==> src/rtl/lcd_ctrl.sv <==
// lcd_ctrl: turns CPU writes to the LCD register into timed HD44780 bus cycles (setup, E pulse, hold, exec wait)
// with a one-deep pending slot. Define LCD_INIT_EN to add a power-up wait plus a fixed init command sequence.
module lcd_ctrl #(
    parameter int T_SETUP     = 4,
    parameter int T_PULSE     = 12,
    parameter int T_HOLD      = 4,
    parameter int T_EXEC      = 2000,
    parameter int T_EXEC_LONG = 80000,
    parameter int T_PWRUP     = 750000
) (
    input  logic        i_clk,
    input  logic        i_reset,
    input  logic [31:0] i_lcd_word,
    input  logic        i_lcd_wr,
    output logic [7:0]  o_lcd_data,
    output logic        o_lcd_rs,
    output logic        o_lcd_rw,
    output logic        o_lcd_en,
    output logic        o_lcd_on,
    output logic        o_busy,
    output logic        o_overflow
);
    localparam int M0    = (T_SETUP > T_PULSE) ? T_SETUP : T_PULSE;
    localparam int M1    = (M0 > T_HOLD) ? M0 : T_HOLD;
    localparam int M2    = (M1 > T_EXEC) ? M1 : T_EXEC;
    localparam int M3    = (M2 > T_EXEC_LONG) ? M2 : T_EXEC_LONG;
    localparam int T_MAX = (M3 > T_PWRUP) ? M3 : T_PWRUP;
    localparam int CW    = (T_MAX > 1) ? $clog2(T_MAX) : 1;

    typedef enum logic [2:0] {
`ifdef LCD_INIT_EN
        INIT_WAIT,
`endif
        IDLE,
        SETUP,
        PULSE,
        HOLD,
        EXEC
    } state_t;

    typedef struct packed {
        logic       on;
        logic       rs;
        logic [7:0] data;
    } cmd_t;

    state_t        state_q, state_d;
    logic [CW-1:0] cnt_q, cnt_d;
    cmd_t          act_q, act_d;
    cmd_t          pend_q, pend_d;
    logic          pend_vld_q, pend_vld_d;
    logic          en_q, en_d;
    logic          busy_q, busy_d;
    logic          ovf_q, ovf_d;

    cmd_t          wr_cmd;
    cmd_t          start_cmd;
    logic          start;
    logic          pend_take;
    logic          is_long;
    logic          unused_word_bits;

`ifdef LCD_INIT_EN
    logic [1:0]    idx_q, idx_d;
    logic          more_q, more_d;

    function automatic cmd_t init_cmd(input logic [1:0] idx);
        case (idx)
            2'd0:    init_cmd = '{on: 1'b1, rs: 1'b0, data: 8'h38};
            2'd1:    init_cmd = '{on: 1'b1, rs: 1'b0, data: 8'h0C};
            2'd2:    init_cmd = '{on: 1'b1, rs: 1'b0, data: 8'h01};
            default: init_cmd = '{on: 1'b1, rs: 1'b0, data: 8'h06};
        endcase
    endfunction
`endif

    assign wr_cmd           = '{on: i_lcd_word[31], rs: i_lcd_word[8], data: i_lcd_word[7:0]};
    assign unused_word_bits = ^i_lcd_word[30:9];
    // Clear display (0x01) and return home (0x02/0x03) need the long execution wait.
    assign is_long          = !act_q.rs && (act_q.data[7:2] == 6'd0) && (act_q.data[1:0] != 2'd0);

    // NOTE: every variable gets a default before the case so no path can infer a latch.
    always_comb begin
        state_d    = state_q;
        cnt_d      = cnt_q;
        act_d      = act_q;
        pend_d     = pend_q;
        pend_vld_d = pend_vld_q;
        ovf_d      = ovf_q;
        start      = 1'b0;
        start_cmd  = pend_q;
        pend_take  = 1'b0;
`ifdef LCD_INIT_EN
        idx_d      = idx_q;
        more_d     = more_q;
`endif

        case (state_q)
`ifdef LCD_INIT_EN
            INIT_WAIT: begin
                if (cnt_q != '0) begin
                    cnt_d = cnt_q - CW'(1);
                end else begin
                    start     = 1'b1;
                    start_cmd = init_cmd(2'd0);
                    idx_d     = 2'd1;
                    more_d    = 1'b1;
                end
            end
`endif
            IDLE: begin
                // A word can only be left pending here if it landed on the final EXEC edge.
                if (pend_vld_q) begin
                    start     = 1'b1;
                    pend_take = 1'b1;
                end else if (i_lcd_wr) begin
                    start     = 1'b1;
                    start_cmd = wr_cmd;
                end
            end
            SETUP: begin
                if (cnt_q != '0) begin
                    cnt_d = cnt_q - CW'(1);
                end else begin
                    state_d = PULSE;
                    cnt_d   = CW'(T_PULSE - 1);
                end
            end
            PULSE: begin
                if (cnt_q != '0) begin
                    cnt_d = cnt_q - CW'(1);
                end else begin
                    state_d = HOLD;
                    cnt_d   = CW'(T_HOLD - 1);
                end
            end
            HOLD: begin
                if (cnt_q != '0) begin
                    cnt_d = cnt_q - CW'(1);
                end else begin
                    state_d = EXEC;
                    cnt_d   = is_long ? CW'(T_EXEC_LONG - 1) : CW'(T_EXEC - 1);
                end
            end
            EXEC: begin
                if (cnt_q != '0) begin
                    cnt_d = cnt_q - CW'(1);
                end
`ifdef LCD_INIT_EN
                else if (more_q) begin
                    start     = 1'b1;
                    start_cmd = init_cmd(idx_q);
                    idx_d     = idx_q + 2'd1;
                    more_d    = (idx_q != 2'd3);
                end
`endif
                else if (pend_vld_q) begin
                    start     = 1'b1;
                    pend_take = 1'b1;
                end else begin
                    state_d = IDLE;
                end
            end
            default: state_d = IDLE;
        endcase

        if (pend_take) begin
            pend_vld_d = 1'b0;
        end

        if (i_lcd_wr && !(state_q == IDLE && !pend_vld_q)) begin
            if (!pend_vld_q || pend_take) begin
                pend_vld_d = 1'b1;
                pend_d     = wr_cmd;
            end else begin
                ovf_d = 1'b1;
            end
        end

        if (start) begin
            state_d = SETUP;
            cnt_d   = CW'(T_SETUP - 1);
            act_d   = start_cmd;
        end

        en_d   = (state_d == PULSE);
        busy_d = (state_d != IDLE) || pend_vld_d;
    end

    // NOTE: state registers use non-blocking assignments so all flops update together at the edge.
    always_ff @(posedge i_clk) begin
        if (i_reset) begin
`ifdef LCD_INIT_EN
            state_q <= INIT_WAIT;
            cnt_q   <= CW'(T_PWRUP - 1);
            busy_q  <= 1'b1;
            idx_q   <= 2'd0;
            more_q  <= 1'b0;
`else
            state_q <= IDLE;
            cnt_q   <= '0;
            busy_q  <= 1'b0;
`endif
            act_q      <= '0;
            pend_q     <= '0;
            pend_vld_q <= 1'b0;
            en_q       <= 1'b0;
            ovf_q      <= 1'b0;
        end else begin
            state_q    <= state_d;
            cnt_q      <= cnt_d;
            act_q      <= act_d;
            pend_q     <= pend_d;
            pend_vld_q <= pend_vld_d;
            en_q       <= en_d;
            busy_q     <= busy_d;
            ovf_q      <= ovf_d;
`ifdef LCD_INIT_EN
            idx_q      <= idx_d;
            more_q     <= more_d;
`endif
        end
    end

    assign o_lcd_data = act_q.data;
    assign o_lcd_rs   = act_q.rs;
    assign o_lcd_on   = act_q.on;
    assign o_lcd_rw   = 1'b0;
    assign o_lcd_en   = en_q;
    assign o_busy     = busy_q;
    assign o_overflow = ovf_q;

endmodule

==> config.mk <==
export PLATFORM = ihp-sg13g2
export DESIGN_NAME = lcd_ctrl
export DESIGN_NICKNAME = d
export VERILOG_FILES = /design/src/rtl/lcd_ctrl.sv
export SDC_FILE = /design/constraint.sdc
export NUM_CORES = 1
export LEC_CHECK = 0
export BUFFER_PORTS_ARGS = -buffer_cell sg13g2_buf_2
export CAP_MARGIN = 10
export CORE_ASPECT_RATIO = 1.2
export CORE_MARGIN = 20
export CORE_UTILIZATION = 30
export DETAILED_ROUTE_END_ITERATION = 10
export GPL_TIMING_DRIVEN = 0
export HOLD_SLACK_MARGIN = 0.08
export PLACE_DENSITY_LB_ADDON = 0.25
export SLEW_MARGIN = 40
export SYNTH_ARGS = -nofsm -noshare
export SYNTH_HDL_FRONTEND = slang
export SYNTH_SLANG_ARGS = --single-unit
export TNS_END_PERCENT = 5
==> constraint.sdc <==
create_clock -name i_clk -period 1.8 [get_ports i_clk]
set_clock_uncertainty 0.15 [all_clocks]
set_input_delay 0.09 -clock i_clk [delete_from_list [all_inputs] [get_ports i_clk]]
set_output_delay 0.09 -clock i_clk [all_outputs]
set_load 0.02 [all_outputs]
### Word-level counts from Yosys, hierarchy flattened

Cells that the tools add are included.

| storage, ports and cells | value |
|---|---|
| bits in registers | 47 |
| output and inout port bits | 14 |
| word-level logic and storage cells | 69 |

| operators by class | value |
|---|---|
| equal/unequal tests | 7 |
| add/subtract/negate cells | 1 |
| reduce and logical (&&, ||, !) cells | 21 |
| multiplexer cells | 26 |
| bitwise gates (word level) | 1 |

Operators by type and width:

| kind | number |
|---|---|
| $mux 20 | 4 |
| $pmux 20 s4 | 1 |
| $mux 10 | 3 |
| $reduce_bool 20->1 | 1 |
| $sub 20x1->20 const B | 1 |
| $mux 3 | 6 |
| $mux 17 | 1 |
| $pmux 3 s5 | 1 |
| $eq 3x2->1 const B | 3 |
| $reduce_and 2->1 | 4 |
| $mux 1 | 7 |
| $logic_not 6->1 | 1 |
| $reduce_bool 5->1 | 1 |
| $logic_and 1x1->1 | 4 |
| $pmux 1 s2 | 2 |
| $reduce_bool 4->1 | 1 |
| $eq 3x1->1 const B | 1 |
| $eq 3x3->1 const B | 1 |
| $logic_not 1->1 | 3 |
| $logic_not 3->1 | 1 |
| $ne 3x3->1 const B | 1 |
| $reduce_bool 3->1 | 1 |
| $logic_or 1x1->1 | 2 |
| $mux 2 | 1 |
| 4 further kinds | 4 |

### Longest topological paths before layout

Gate-level depths: netlist (run 1).

| depth | value |
|---|---|
| word-level depth | 7 |
| mapped depth | 7 |

### Least setup slack after synthesis (run 1)

Ideal clock, no wire load.

| path | value |
|---|---|
| kind | register to register |
| start point | register cnt_q[11] |
| end point | register cnt_q[5] |
| data arrival time | 1,194 ps |
| buffers on the path | 1 |
| stages on the path, launching flop included | 7 |
| slack | 315 ps |
| library setup time | 140 ps |
| period minus slack after synthesis | 1,485 ps |
| cells stage by stage | dfrbpq_1 -> or4_1 -> or4_1 -> buf_4 -> o21ai_1 -> o21ai_1 -> a221oi_1 |

| between the ends | value |
|---|---|
| word-level cells in the longest chain between the ends | 4 |
| elaborated cells on any way between the ends | 10 |
| those cells by class | eq/ne: 1; mux: 6; reduce/logical: 3 |

Ends and longest elaborated chain:

| item | line | RTL |
|---|---|---|
| start, declared | 48 | `logic [CW-1:0] cnt_q, cnt_d;` |
| start signal, assigned | 211 | `cnt_q <= cnt_d;` |
| $reduce_bool 20->1 (*) | - |  |
| $mux 1 | 146 | `if (cnt_q != '0) begin` |
| $pmux 1 s2 | 98 | `case (state_q)` |
| $reduce_or 2->1 (no line) | - |  |

Every way passes the cells marked *; elsewhere a longest branch is shown, timed or not.
A chain may end at the register's enable or synchronous reset.

### Final worst setup path (run 1)

| path | value |
|---|---|
| start point | register cnt_q[10] |
| end point | register cnt_q[3] |

The elaborated chain is that of the path after synthesis.

==> results.md, run 1 <==
- RSZ-0062 raised after global routing: yes
- Reg clk slew, reported paths: 30 ps
- # DRC: 0
- Fin crit share: 0.970
- Sequential share of the synthesized area: 0.438
- Rel. slew slack: 0.863
- Synth Area per Inst: 15.7 um^2
- Longest Clk Path Bufs: 2
- Core Rows: 37
- Max incr delay on CP: 260 ps
- Cell Chain, Critical Path: or4_1, nor4_2, buf_2, buf_8, nand4_1, buf_1, buf_1, buf_1, buf_1, nand4_1, a21oi_1
- CTS Buf Count: 9
- Grt ovf: 0
- Post-DP Area: between 5000 and 6000 um^2
- Complex-gate fraction of the synthesized area: 0.187
- Tap cells: 0
- Crit end category: flip-flop
- Hold Vio Cnt, Final: 0
- First DRT Iteration DRCs: roughly 160
- Fin nets: around 510
- Synthesized cell area: roughly 5300 um^2
- HP Class: flip-flop to flip-flop
- Dpl cells: 427
- Ys flop type: dfrbpq_1
- Critical Path Source Type: flip-flop
- Post-Layout Cell Count: approximately 470
- Simple-Gate Fraction of Synth Area: 0.259
- GR Util All Layers: 0.0532
- Via count: 2851
- Final Cell Area: around 6700 um^2
- First-pass GRT wire length: 18000 um
- Largest net degree at the start of global routing: 9
- Unique masters post-synth: 33
- Routed len/inst: between 20 and 25 um
- Critical path fanouts, max: 8
- CTS tree: done
- Wl on Metal2: 6050 um
- Pwr Total: 0.00554 W
- Via density: between 6 and 7
- WL final: 11500 um
- Warnings from Yosys: 1
- Share of layout cells above drive strength 1: 0.140
- DIE AREA: 29700 um^2
- Fillers: 1078
- Buffers added on ports: 25
- Routed length on Metal4: 582 um
- Ports: 49
- Maxcap violations: 0
- Largest family of logic cells by synthesized area: simple AND/OR/NAND/NOR gates
- #FFs+latches synth: 47
- Layout Utilization: 0.395
- Worst setup margin: 53.9 ps
- Gp weighted congestion: 0.488
- Critical Path AT: 1640 ps
- Initial antenna violation count: 0
- Dpl hpwl: 8730 um
- Final setup vio count: 0
- Post-synthesis mux area share: 0.0691
- XOR/XNOR share of the synthesized area: 0.00276
- Die X: 161 um
- H-tree depth: 3
- Fmax achieved: 573 MHz
- Setup WS pre-CTS: -289 ps
- Worst Path Required: between 1500 and 2000 ps
- Cell count after synthesis: about 330
- Number of global-route vias before repair: 2790
- Die height: 185 um
- Total core area: 16900 um^2
- Clock latency at the later pin of the worst-skew pair: 170 ps
- Status: completed
- Setup CP Type: flip-flop to flip-flop
- DRT Pass-1 Iters: 6
- Diodes inserted: 0
- Tmin final: approximately 1700 ps
- Final Max Tran Viols: 0
- Starting Density: 0.312
- Worst-margin pin slew: 342 ps
- Max-fanout violation count: 0
- Critical-path top delay cell: or4_1
- Clock root buffer: buf_8
- Multi-input logic area: between 2000 and 3000 um^2
- ANT nets after route: 0
- Crit path top cell by count: buf_1
- Cell Pwr Density: 833 nW/um^2
- Maximum vdd drop: 18.1 mV
- P_leak: between 600 and 700 nW
- Register area: 2310 um^2
- CP bufs+invs: 6
- CTS sink cnt: between 40 and 50
- Top delay family on crit path: simple AND/OR/NAND/NOR gates
- Layout area overhead: 26.7%
- Metal3 wire length: 4900 um
synth_stat cells, drive strengths merged, types with 2 or more instances:
cell type | number | area, um^2
nand3 | 16 | 145
mux2 | 20 | 363
nand4 | 5 | 54.4
nor2 | 15 | 109
nand3b | 5 | 63.5
a21o | 13 | 165
a21oi | 40 | 368
nor2b | 22 | 200
inv | 11 | 59.9
or4 | 9 | 131
nor3 | 11 | 114
dfrbpq | 47 | 2300
nand2 | 17 | 127
and3 | 3 | 38.1
o21ai | 31 | 281
and2 | 2 | 18.1
nor4 | 13 | 174
or3 | 2 | 25.4
nand2b | 3 | 27.2
a22oi | 2 | 21.7
a221oi | 10 | 145
buf | 20 | 158
or2 | 13 | 118
worst register-to-register path, stage by stage (launching register included):
cell and delay [ps]:
dfrbpq_2 190, or4_1 260, nor4_2 240, buf_2 140
buf_8 80, nand4_1 160, buf_1 110, buf_1 70
buf_1 60, buf_1 60, nand4_1 40, a21oi_1 50
where the power goes:
| group | switching, W | internal [W] |
|---|---|---|
| Combinational | 0.00160 | 0.00134 |
| Clock | 0.000270 | 0.000369 |
| Sequential | 0.000159 | 0.00181 |
| Total | 0.00203 | 0.00352 |
placed cells by master (no fill, tap or decap), types with 13 or more instances in the layout:
cell type	n
a21o_1	13
a21oi_1	38
buf_1	47
buf_2	37
dfrbpq_1	43
mux2_1	20
nand2_1	16
nand3_1	16
nor2_1	15
nor2b_1	22
o21ai_1	31
or2_1	13
tiehi	47
timing repair:
action | 4_1_cts | 5_1_grt
resized for setup | 7 | 14
setup endpoints to repair | 33 | 35
hold buffers | 12 | 0
hold endpoints to repair | 16 | 0
setup buffers | 7 | 17
pin swaps | 3 | 8
cell type report:
cell class / instances / area share
sequential: 47 / 0.347
multi-input combinational: 254 / 0.411
tie: 48 / 0.0524
timing repair buffer: 83 / 0.124
clock buffer: 9 / 0.0319
inverter: 11 / 0.00900
clock inverter: 1 / 0.000818
buffer: 20 / 0.0237
cells by family after synthesis:
family          after synthesis
compound gates               96
xor+xnor                      1
buf+inv                      31
flops                        47
mux                          20
other cells                   2
simple gates                137
metrics by stage:
step                      hold WS (ps)  setup TNS (ps)
after floorplan                   49.3               0
after global placement             124            -348
after detailed placement           130           -4260
after CTS                          150               0
after global routing               175           -17.5
final                              145               0
routing by layer:
| metal | track usage | vias to the layer above | share of wire |
|---|---|---|---|
| Metal1 | - | 1495 | - |
| Metal2 | 0.139 | 1274 | 0.52 |
| Metal3 | 0.0806 | 82 | 0.42 |
| Metal4 | 0.000619 | 0 | 0.050 |
| Metal5 | 0 | - | 0 |
state kept, by name, summed over array words and instances, names as in the netlist:
name and flops:
cnt_q 20, pend_q 10, o_lcd_data 8, state_q 3
o_busy 1, o_lcd_en 1, o_lcd_on 1, o_lcd_rs 1
o_overflow 1, pend_vld_q 1
final timing paths:
path | from | to | slack (ps) | depth (start not counted)
setup / recovery | cnt_q[10]$_SDFFE_PP0P_ | cnt_q[3]$_SDFFE_PP0P_ | 50 | 11
hold / removal | o_overflow$_SDFFE_PP0P_ | o_overflow$_SDFFE_PP0P_ | 140 | 2
setup reg to reg | cnt_q[10]$_SDFFE_PP0P_ | cnt_q[3]$_SDFFE_PP0P_ | 50 | 11
hold reg to reg | o_overflow$_SDFFE_PP0P_ | o_overflow$_SDFFE_PP0P_ | 140 | 2
No activity file was read; power rests on OpenSTA's default activity.
==> run 2, diff against run 1 <==
GPL_TIMING_DRIVEN = not set   (was 0)
==> results.md, run 2 (synthesis results as in run 1) <==
- Starting Density: 0.312 (unchanged)
- Dpl hpwl: 8100 um (-7.3%)
- # DRC: 0 (unchanged)
- Final setup vio count: 0 (unchanged)
- Crit end category: flip-flop
- Max-fanout violation count: 0 (unchanged)
- Post-Layout Cell Count: 454 (-4.0%)
- Most frequent cells in the layout: tiehi (47), dfrbpq_1 (46), a21oi_1 (39), buf_2 (35), buf_1 (35)
- Maxcap violations: 0 (unchanged)
- Final Max Tran Viols: 0 (unchanged)
- Maximum vdd drop: 8.48 mV (-53%)
- CTS Buf Count: 9 (unchanged)
- Rel. slew slack: 0.866 (+0.00255)
- Fmax achieved: 595 MHz (+3.9%)
- Switching share of power: 0.369 (+0.00271)
- Critical path origin: cnt_q[0]$_SDFFE_PP0P_
- First DRT Iteration DRCs: 157 (-0.63%)
- Via density: 6.09 (+0.97%)
- Die X: 161 um (unchanged)
- Die height: 185 um (unchanged)
- Wl on Metal2: 5740 um (-5.1%)
- Status: completed
- Ports: 49 (unchanged)
- Layout area overhead: 22.9%
- R2r endpoint: pend_q[2]$_SDFFE_PP0P_
- Worst Path Required: 1710 ps (+20 ps)
- Switching power: 0.00195 W (-3.8%)
- Critical path fanouts, max: 7 (-1)
- Most common cell after layout, fill and taps aside: tiehi
- HP Class: flip-flop to flip-flop
- CTS sink cnt: 47 (unchanged)
- DIE AREA: 29700 um^2 (unchanged)
- Combinational share of power: 0.507 (-0.023)
- Critical Path Source Type: flip-flop
- Fin Hold WS: 139 ps (-6.32 ps)
- P_leak: 671 nW (+1.1%)
- Fin nets: 490 (-3.7%)
- Reg power frac: 0.371 (+0.016)
- Clock root buffer: buf_8
- Hold Vio Cnt, Final: 0 (unchanged)
- Reg2Reg Depth: 6 (-5)
- Total core area: 16900 um^2 (unchanged)
- Critical-path top delay cell: dlygate4sd3_1
- ANT nets after route: 0 (unchanged)
- DRT Pass-1 Iters: 4 (-2)
- WL final: 10700 um (-7.1%)
- Share of layout cells above drive strength 1: 0.119 (-0.0206)
- Metal3 wire length: 4540 um (-7.3%)
- Max FFs per register: 20 (unchanged)
- Tap cells: 0 (unchanged)
- Routed length on Metal4: 388 um (-33%)
- Reg-to-reg slack, setup: 120 ps (+70 ps)
- Internal cell power: 0.00334 W (-4.9%)
- Routed len/inst: 23.6 um (-3.2%)
- Dpl cells: 426 (-0.23%)
- Post-route setup TNS: 0 ps (unchanged)
- Number of global-route vias before repair: 2752 (-1.4%)
- RSZ-0062 raised after global routing: no
- H-tree depth: 3 (unchanged)
- Core Rows: 37 (unchanged)
- Max incr delay on CP: 370 ps (+110 ps)
- Setup CP Type: flip-flop to flip-flop
- Fin crit share: 0.933 (-0.0368)
- GR Util All Layers: 0.0500 (-0.00324)
- CTS tree: done
- First-pass GRT wire length: 17000 um (-5.4%)
- Pwr Total: 0.00529 W (-4.5%)
- Worst reg2reg startpoint: cnt_q[0]$_SDFFE_PP0P_
- Reg clk slew, reported paths: 30 ps (about the same)
- Largest net degree at the start of global routing: 9 (unchanged)
- Diodes inserted: 0 (unchanged)
- Setup WS pre-CTS: 61.8 ps (+350 ps)
- Cell Pwr Density: 820 nW/um^2 (-1.6%)
- Clock power share: 0.122 (+0.007)
- Grt ovf: 0 (unchanged)
- Via count: 2763 (-3.1%)
- Initial antenna violation count: 0 (unchanged)
- Longest Clk Path Bufs: 2 (unchanged)
- Cell Chain, Critical Path: or4_1, nor3_2, a21o_1, nand3_1, a21oi_1, dlygate4sd3_1
- Worst-margin pin slew: 336 ps (-6.38 ps)
- Tmin final: 1680 ps (-66.2 ps)
- Largest register by flop count: cnt_q
- Clock latency at the later pin of the worst-skew pair: 170 ps (about the same)
- Buffers added on ports: 25 (unchanged)
- Critical Path Sink: pend_q[2]$_SDFFE_PP0P_
- Critical Path AT: 1590 ps (-50 ps)
- Gp weighted congestion: 0.491 (+0.61%)
- Worst setup margin: 120 ps (+66.2 ps)
[run 2: power by group through the flow]
stage	Clock (W)	Sequential (W)	Combinational, W
after floorplan	0	0.00197	0.00180
after global placement	0	0.00197	0.00256
after detailed placement	0	0.00198	0.00257
after CTS	0.000670	0.00197	0.00260
after global routing	0.000705	0.00199	0.00294
final	0.000646	0.00197	0.00268
[run 2: routing by layer]
layer,vias up,GRT usage,share of wire
Metal5,-,0,0.0047
Metal4,4,0.000464,0.036
Metal3,73,0.0760,0.42
Metal2,1238,0.130,0.54
Metal1,1448,-,-
[run 2: critical path: cells and delay by family, from the launching register on]
kind            cells  cell delay, ps
simple gates        3             550
compound gates      2             270
buf+inv             1             370
flops               1             220
[run 2: cell type report]
type / count / area (um^2)
multi-input cells: 254 / 2720
clock inverters: 1 / 5.44
flip-flops and latches: 47 / 2300
repair buffers: 84 / 806
inverters: 11 / 59.9
clock buffers: 9 / 212
fillers: 1099 / 10400
tie cells: 48 / 348
[run 2: what timing repair did]
action / in CTS / in global routing
endpoints found under the setup margin: 0 / 19
setup buffers: 0 / 6
resized for setup: 0 / 2
endpoints found under the hold margin: 18 / 0
hold buffers: 12 / 0
[run 2: metrics by stage]
step	cell area (um^2)	utilization
floorplan	5590	-
global placement	5990	0.355
detailed placement	5990	0.355
CTS	6400	0.380
global route	6450	0.383
finish	6450	0.383
[run 2: worst min path at each step]
stage	startpoint	end	slack, ps	cells past startpoint
after floorplan	i_lcd_word[0]	pend_q[0]$_SDFFE_PP0P_	50	2
after global placement	i_lcd_word[2]	pend_q[2]$_SDFFE_PP0P_	120	3
after detailed placement	i_reset	pend_q[2]$_SDFFE_PP0P_	130	2
after CTS	cnt_q[19]$_SDFFE_PP0P_	cnt_q[19]$_SDFFE_PP0P_	140	2
after global routing	i_lcd_word[2]	o_lcd_data[2]$_SDFFE_PP0P_	150	4
final	cnt_q[19]$_SDFFE_PP0P_	cnt_q[19]$_SDFFE_PP0P_	140	2
==> run 3, diff against run 2 <==
BUFFER_PORTS_ARGS = not set   (was -buffer_cell sg13g2_buf_2)
CTS_BUF_LIST = sg13g2_buf_4   (was not set)
DONT_BUFFER_PORTS = 1   (was not set)
==> results.md, run 3 (synthesis results as in run 1) <==
- Cell Chain, Critical Path: or4_1, buf_1, buf_1, nor4_1, o21ai_1, or2_1, a221oi_1
- Die X: 161 um (unchanged)
- Share of layout cells above drive strength 1: 0.0603 (-0.0586)
- # DRC: 0 (unchanged)
- Fmax achieved: 594 MHz (-0.23%)
- Dpl hpwl: 8230 um (+1.6%)
- Worst-margin pin slew: 308 ps (-27.9 ps)
- Worst reg2reg startpoint: cnt_q[0]$_SDFFE_PP0P_
- Diodes inserted: 0 (unchanged)
- WL final: 11200 um (+4.2%)
- Hold Vio Cnt, Final: 0 (unchanged)
- Crit path top cell by count: buf_1
- Ports: 49 (unchanged)
- Total core area: 16900 um^2 (unchanged)
- CTS sink cnt: 47 (unchanged)
- Core Rows: 37 (unchanged)
- Largest register by flop count: cnt_q
- Fin crit share: 0.935 (+0.00219)
- Final Cell Area: 6140 um^2 (-4.9%)
- RSZ-0062 raised after global routing: no
- Tmin final: 1680 ps (+3.94 ps)
- Routed len/inst: 25.9 um (+9.7%)
- Post-DP Area: 5740 um^2 (-4.2%)
- Clock root buffer: buf_4
- Layout area overhead: 16.9%
- Longest Clk Path Bufs: 2 (unchanged)
- Maximum vdd drop: 32.9 mV (+290%)
- DRT Pass-1 Iters: 4 (unchanged)
- HP Class: flip-flop to flip-flop
- Initial antenna violation count: 0 (unchanged)
- Grt ovf: 0 (unchanged)
- Hold path startpoint: cnt_q[19]$_SDFFE_PP0P_
- Critical-path top delay cell: nor4_1
- P_leak: 689 nW (+2.7%)
- CTS Buf Count: 9 (unchanged)
- Rel. slew slack: 0.877 (+0.0111)
- H-tree depth: 3 (unchanged)
- First-pass GRT wire length: 17500 um (+2.7%)
- CTS tree: done
- First DRT Iteration DRCs: 127 (-19%)
- Clock latency at the later pin of the worst-skew pair: 240 ps (+70 ps)
- Max incr delay on CP: 280 ps (-90 ps)
- Crit end category: flip-flop
- Critical Path Source Type: flip-flop
- Tap cells: 0 (unchanged)
- Gp weighted congestion: 0.498 (+1.4%)
- Setup CP Type: flip-flop to flip-flop
- Worst Path Required: 1740 ps (+30 ps)
- Buffers added on ports: 0 (-100%)
- Via density: 6.24 (+2.5%)
- Maxcap violations: 0 (unchanged)
- Starting Density: 0.312 (unchanged)
- Fin nets: 467 (-4.7%)
- Max-fanout violation count: 0 (unchanged)
- Via count: 2688 (-2.7%)
- Number of global-route vias before repair: 2693 (-2.1%)
- Cell Pwr Density: 820 nW/um^2 (about the same)
- Post-route setup TNS: 0 ps (unchanged)
- GR Util All Layers: 0.0517 (+0.00177)
- Fillers: 1102 (+0.27%)
- Reg clk slew, reported paths: 50 ps (+20 ps)
- DIE AREA: 29700 um^2 (unchanged)
- Largest net degree at the start of global routing: 40 (+31)
- Final Max Tran Viols: 0 (unchanged)
- Worst setup margin: 116 ps (-3.94 ps)
- Status: completed
- Critical path fanouts, max: 7 (unchanged)
- Max FFs per register: 20 (unchanged)
- Most frequent cells in the layout: dfrbpq_1 (47), tiehi (47), a21oi_1 (39), buf_1 (39), o21ai_1 (31)
- Critical Path AT: 1630 ps (+40 ps)
- ANT nets after route: 0 (unchanged)
- Setup WS pre-CTS: 57.4 ps (-4.36 ps)
- Critical path origin: cnt_q[0]$_SDFFE_PP0P_
- Die height: 185 um (unchanged)
- Final setup vio count: 0 (unchanged)
run 3: changes by cell type in the layout (fill, tap and decap cells not counted), sizes merged:
cell	previous run	this run
buf	81	58
run 3: timing repair:
item | CTS | global route
setup buffers | 0 | 3
hold buffers | 12 | 0
gates resized for setup | 0 | 0
hold endpoints to repair | 47 | 0
endpoints found under the setup margin | 0 | 5
run 3: final timing paths:
| kind | endpoint | slack (ps) | cells after the start |
|---|---|---|---|
| worst max-delay path | cnt_q[10]$_SDFFE_PP0P_ | 120 | 7 |
| worst min-delay path | cnt_q[19]$_SDFFE_PP0P_ | 150 | 2 |
| worst max register to register | cnt_q[10]$_SDFFE_PP0P_ | 120 | 7 |
| worst min register to register | cnt_q[19]$_SDFFE_PP0P_ | 150 | 2 |
run 3: layout make-up:
class,count,area [um^2],area share
timing repair buffer,61,575,0.0937
clock buffer,9,131,0.0213
sequential,47,2300,0.375
inverter,11,59.9,0.00975
tie,48,348,0.0567
multi-input combinational,254,2720,0.443
clock inverter,1,5.44,0.000887
run 3: layer usage:
metal,vias up,wire length [um],GRT usage
Metal2,1258,6420,0.141
Metal1,1400,-,-
Metal4,0,209,0
Metal5,-,0,0
Metal3,30,4530,0.0744
run 3: through the flow:
step / utilization / total power (W) / instances / hold slack [ps]
final: 0.364 / 0.00503 / 431 / 145
after global routing: 0.364 / 0.00537 / 431 / 131
after CTS: 0.360 / 0.00496 / 422 / 126
after detailed placement: 0.340 / 0.00449 / 400 / 8.92
after global placement: 0.340 / 0.00446 / 400 / 9.19
after floorplan: - / 0.00377 / 380 / 49.3
run 3: worst max-delay path: cells and delay by family, from the launching register on:
family | cells | cell delay, ps
AO/OA/AOI/OAI | 2 | 230
buffers and inverters | 2 | 280
flip-flops | 1 | 240
AND/OR/NAND/NOR | 3 | 650
run 3: power by group:
group	switching (W)	total [W]	internal [W]
logic	0.00149	0.00261	0.00112
registers	0.000207	0.00200	0.00180
clock network	0.000234	0.000421	0.000186
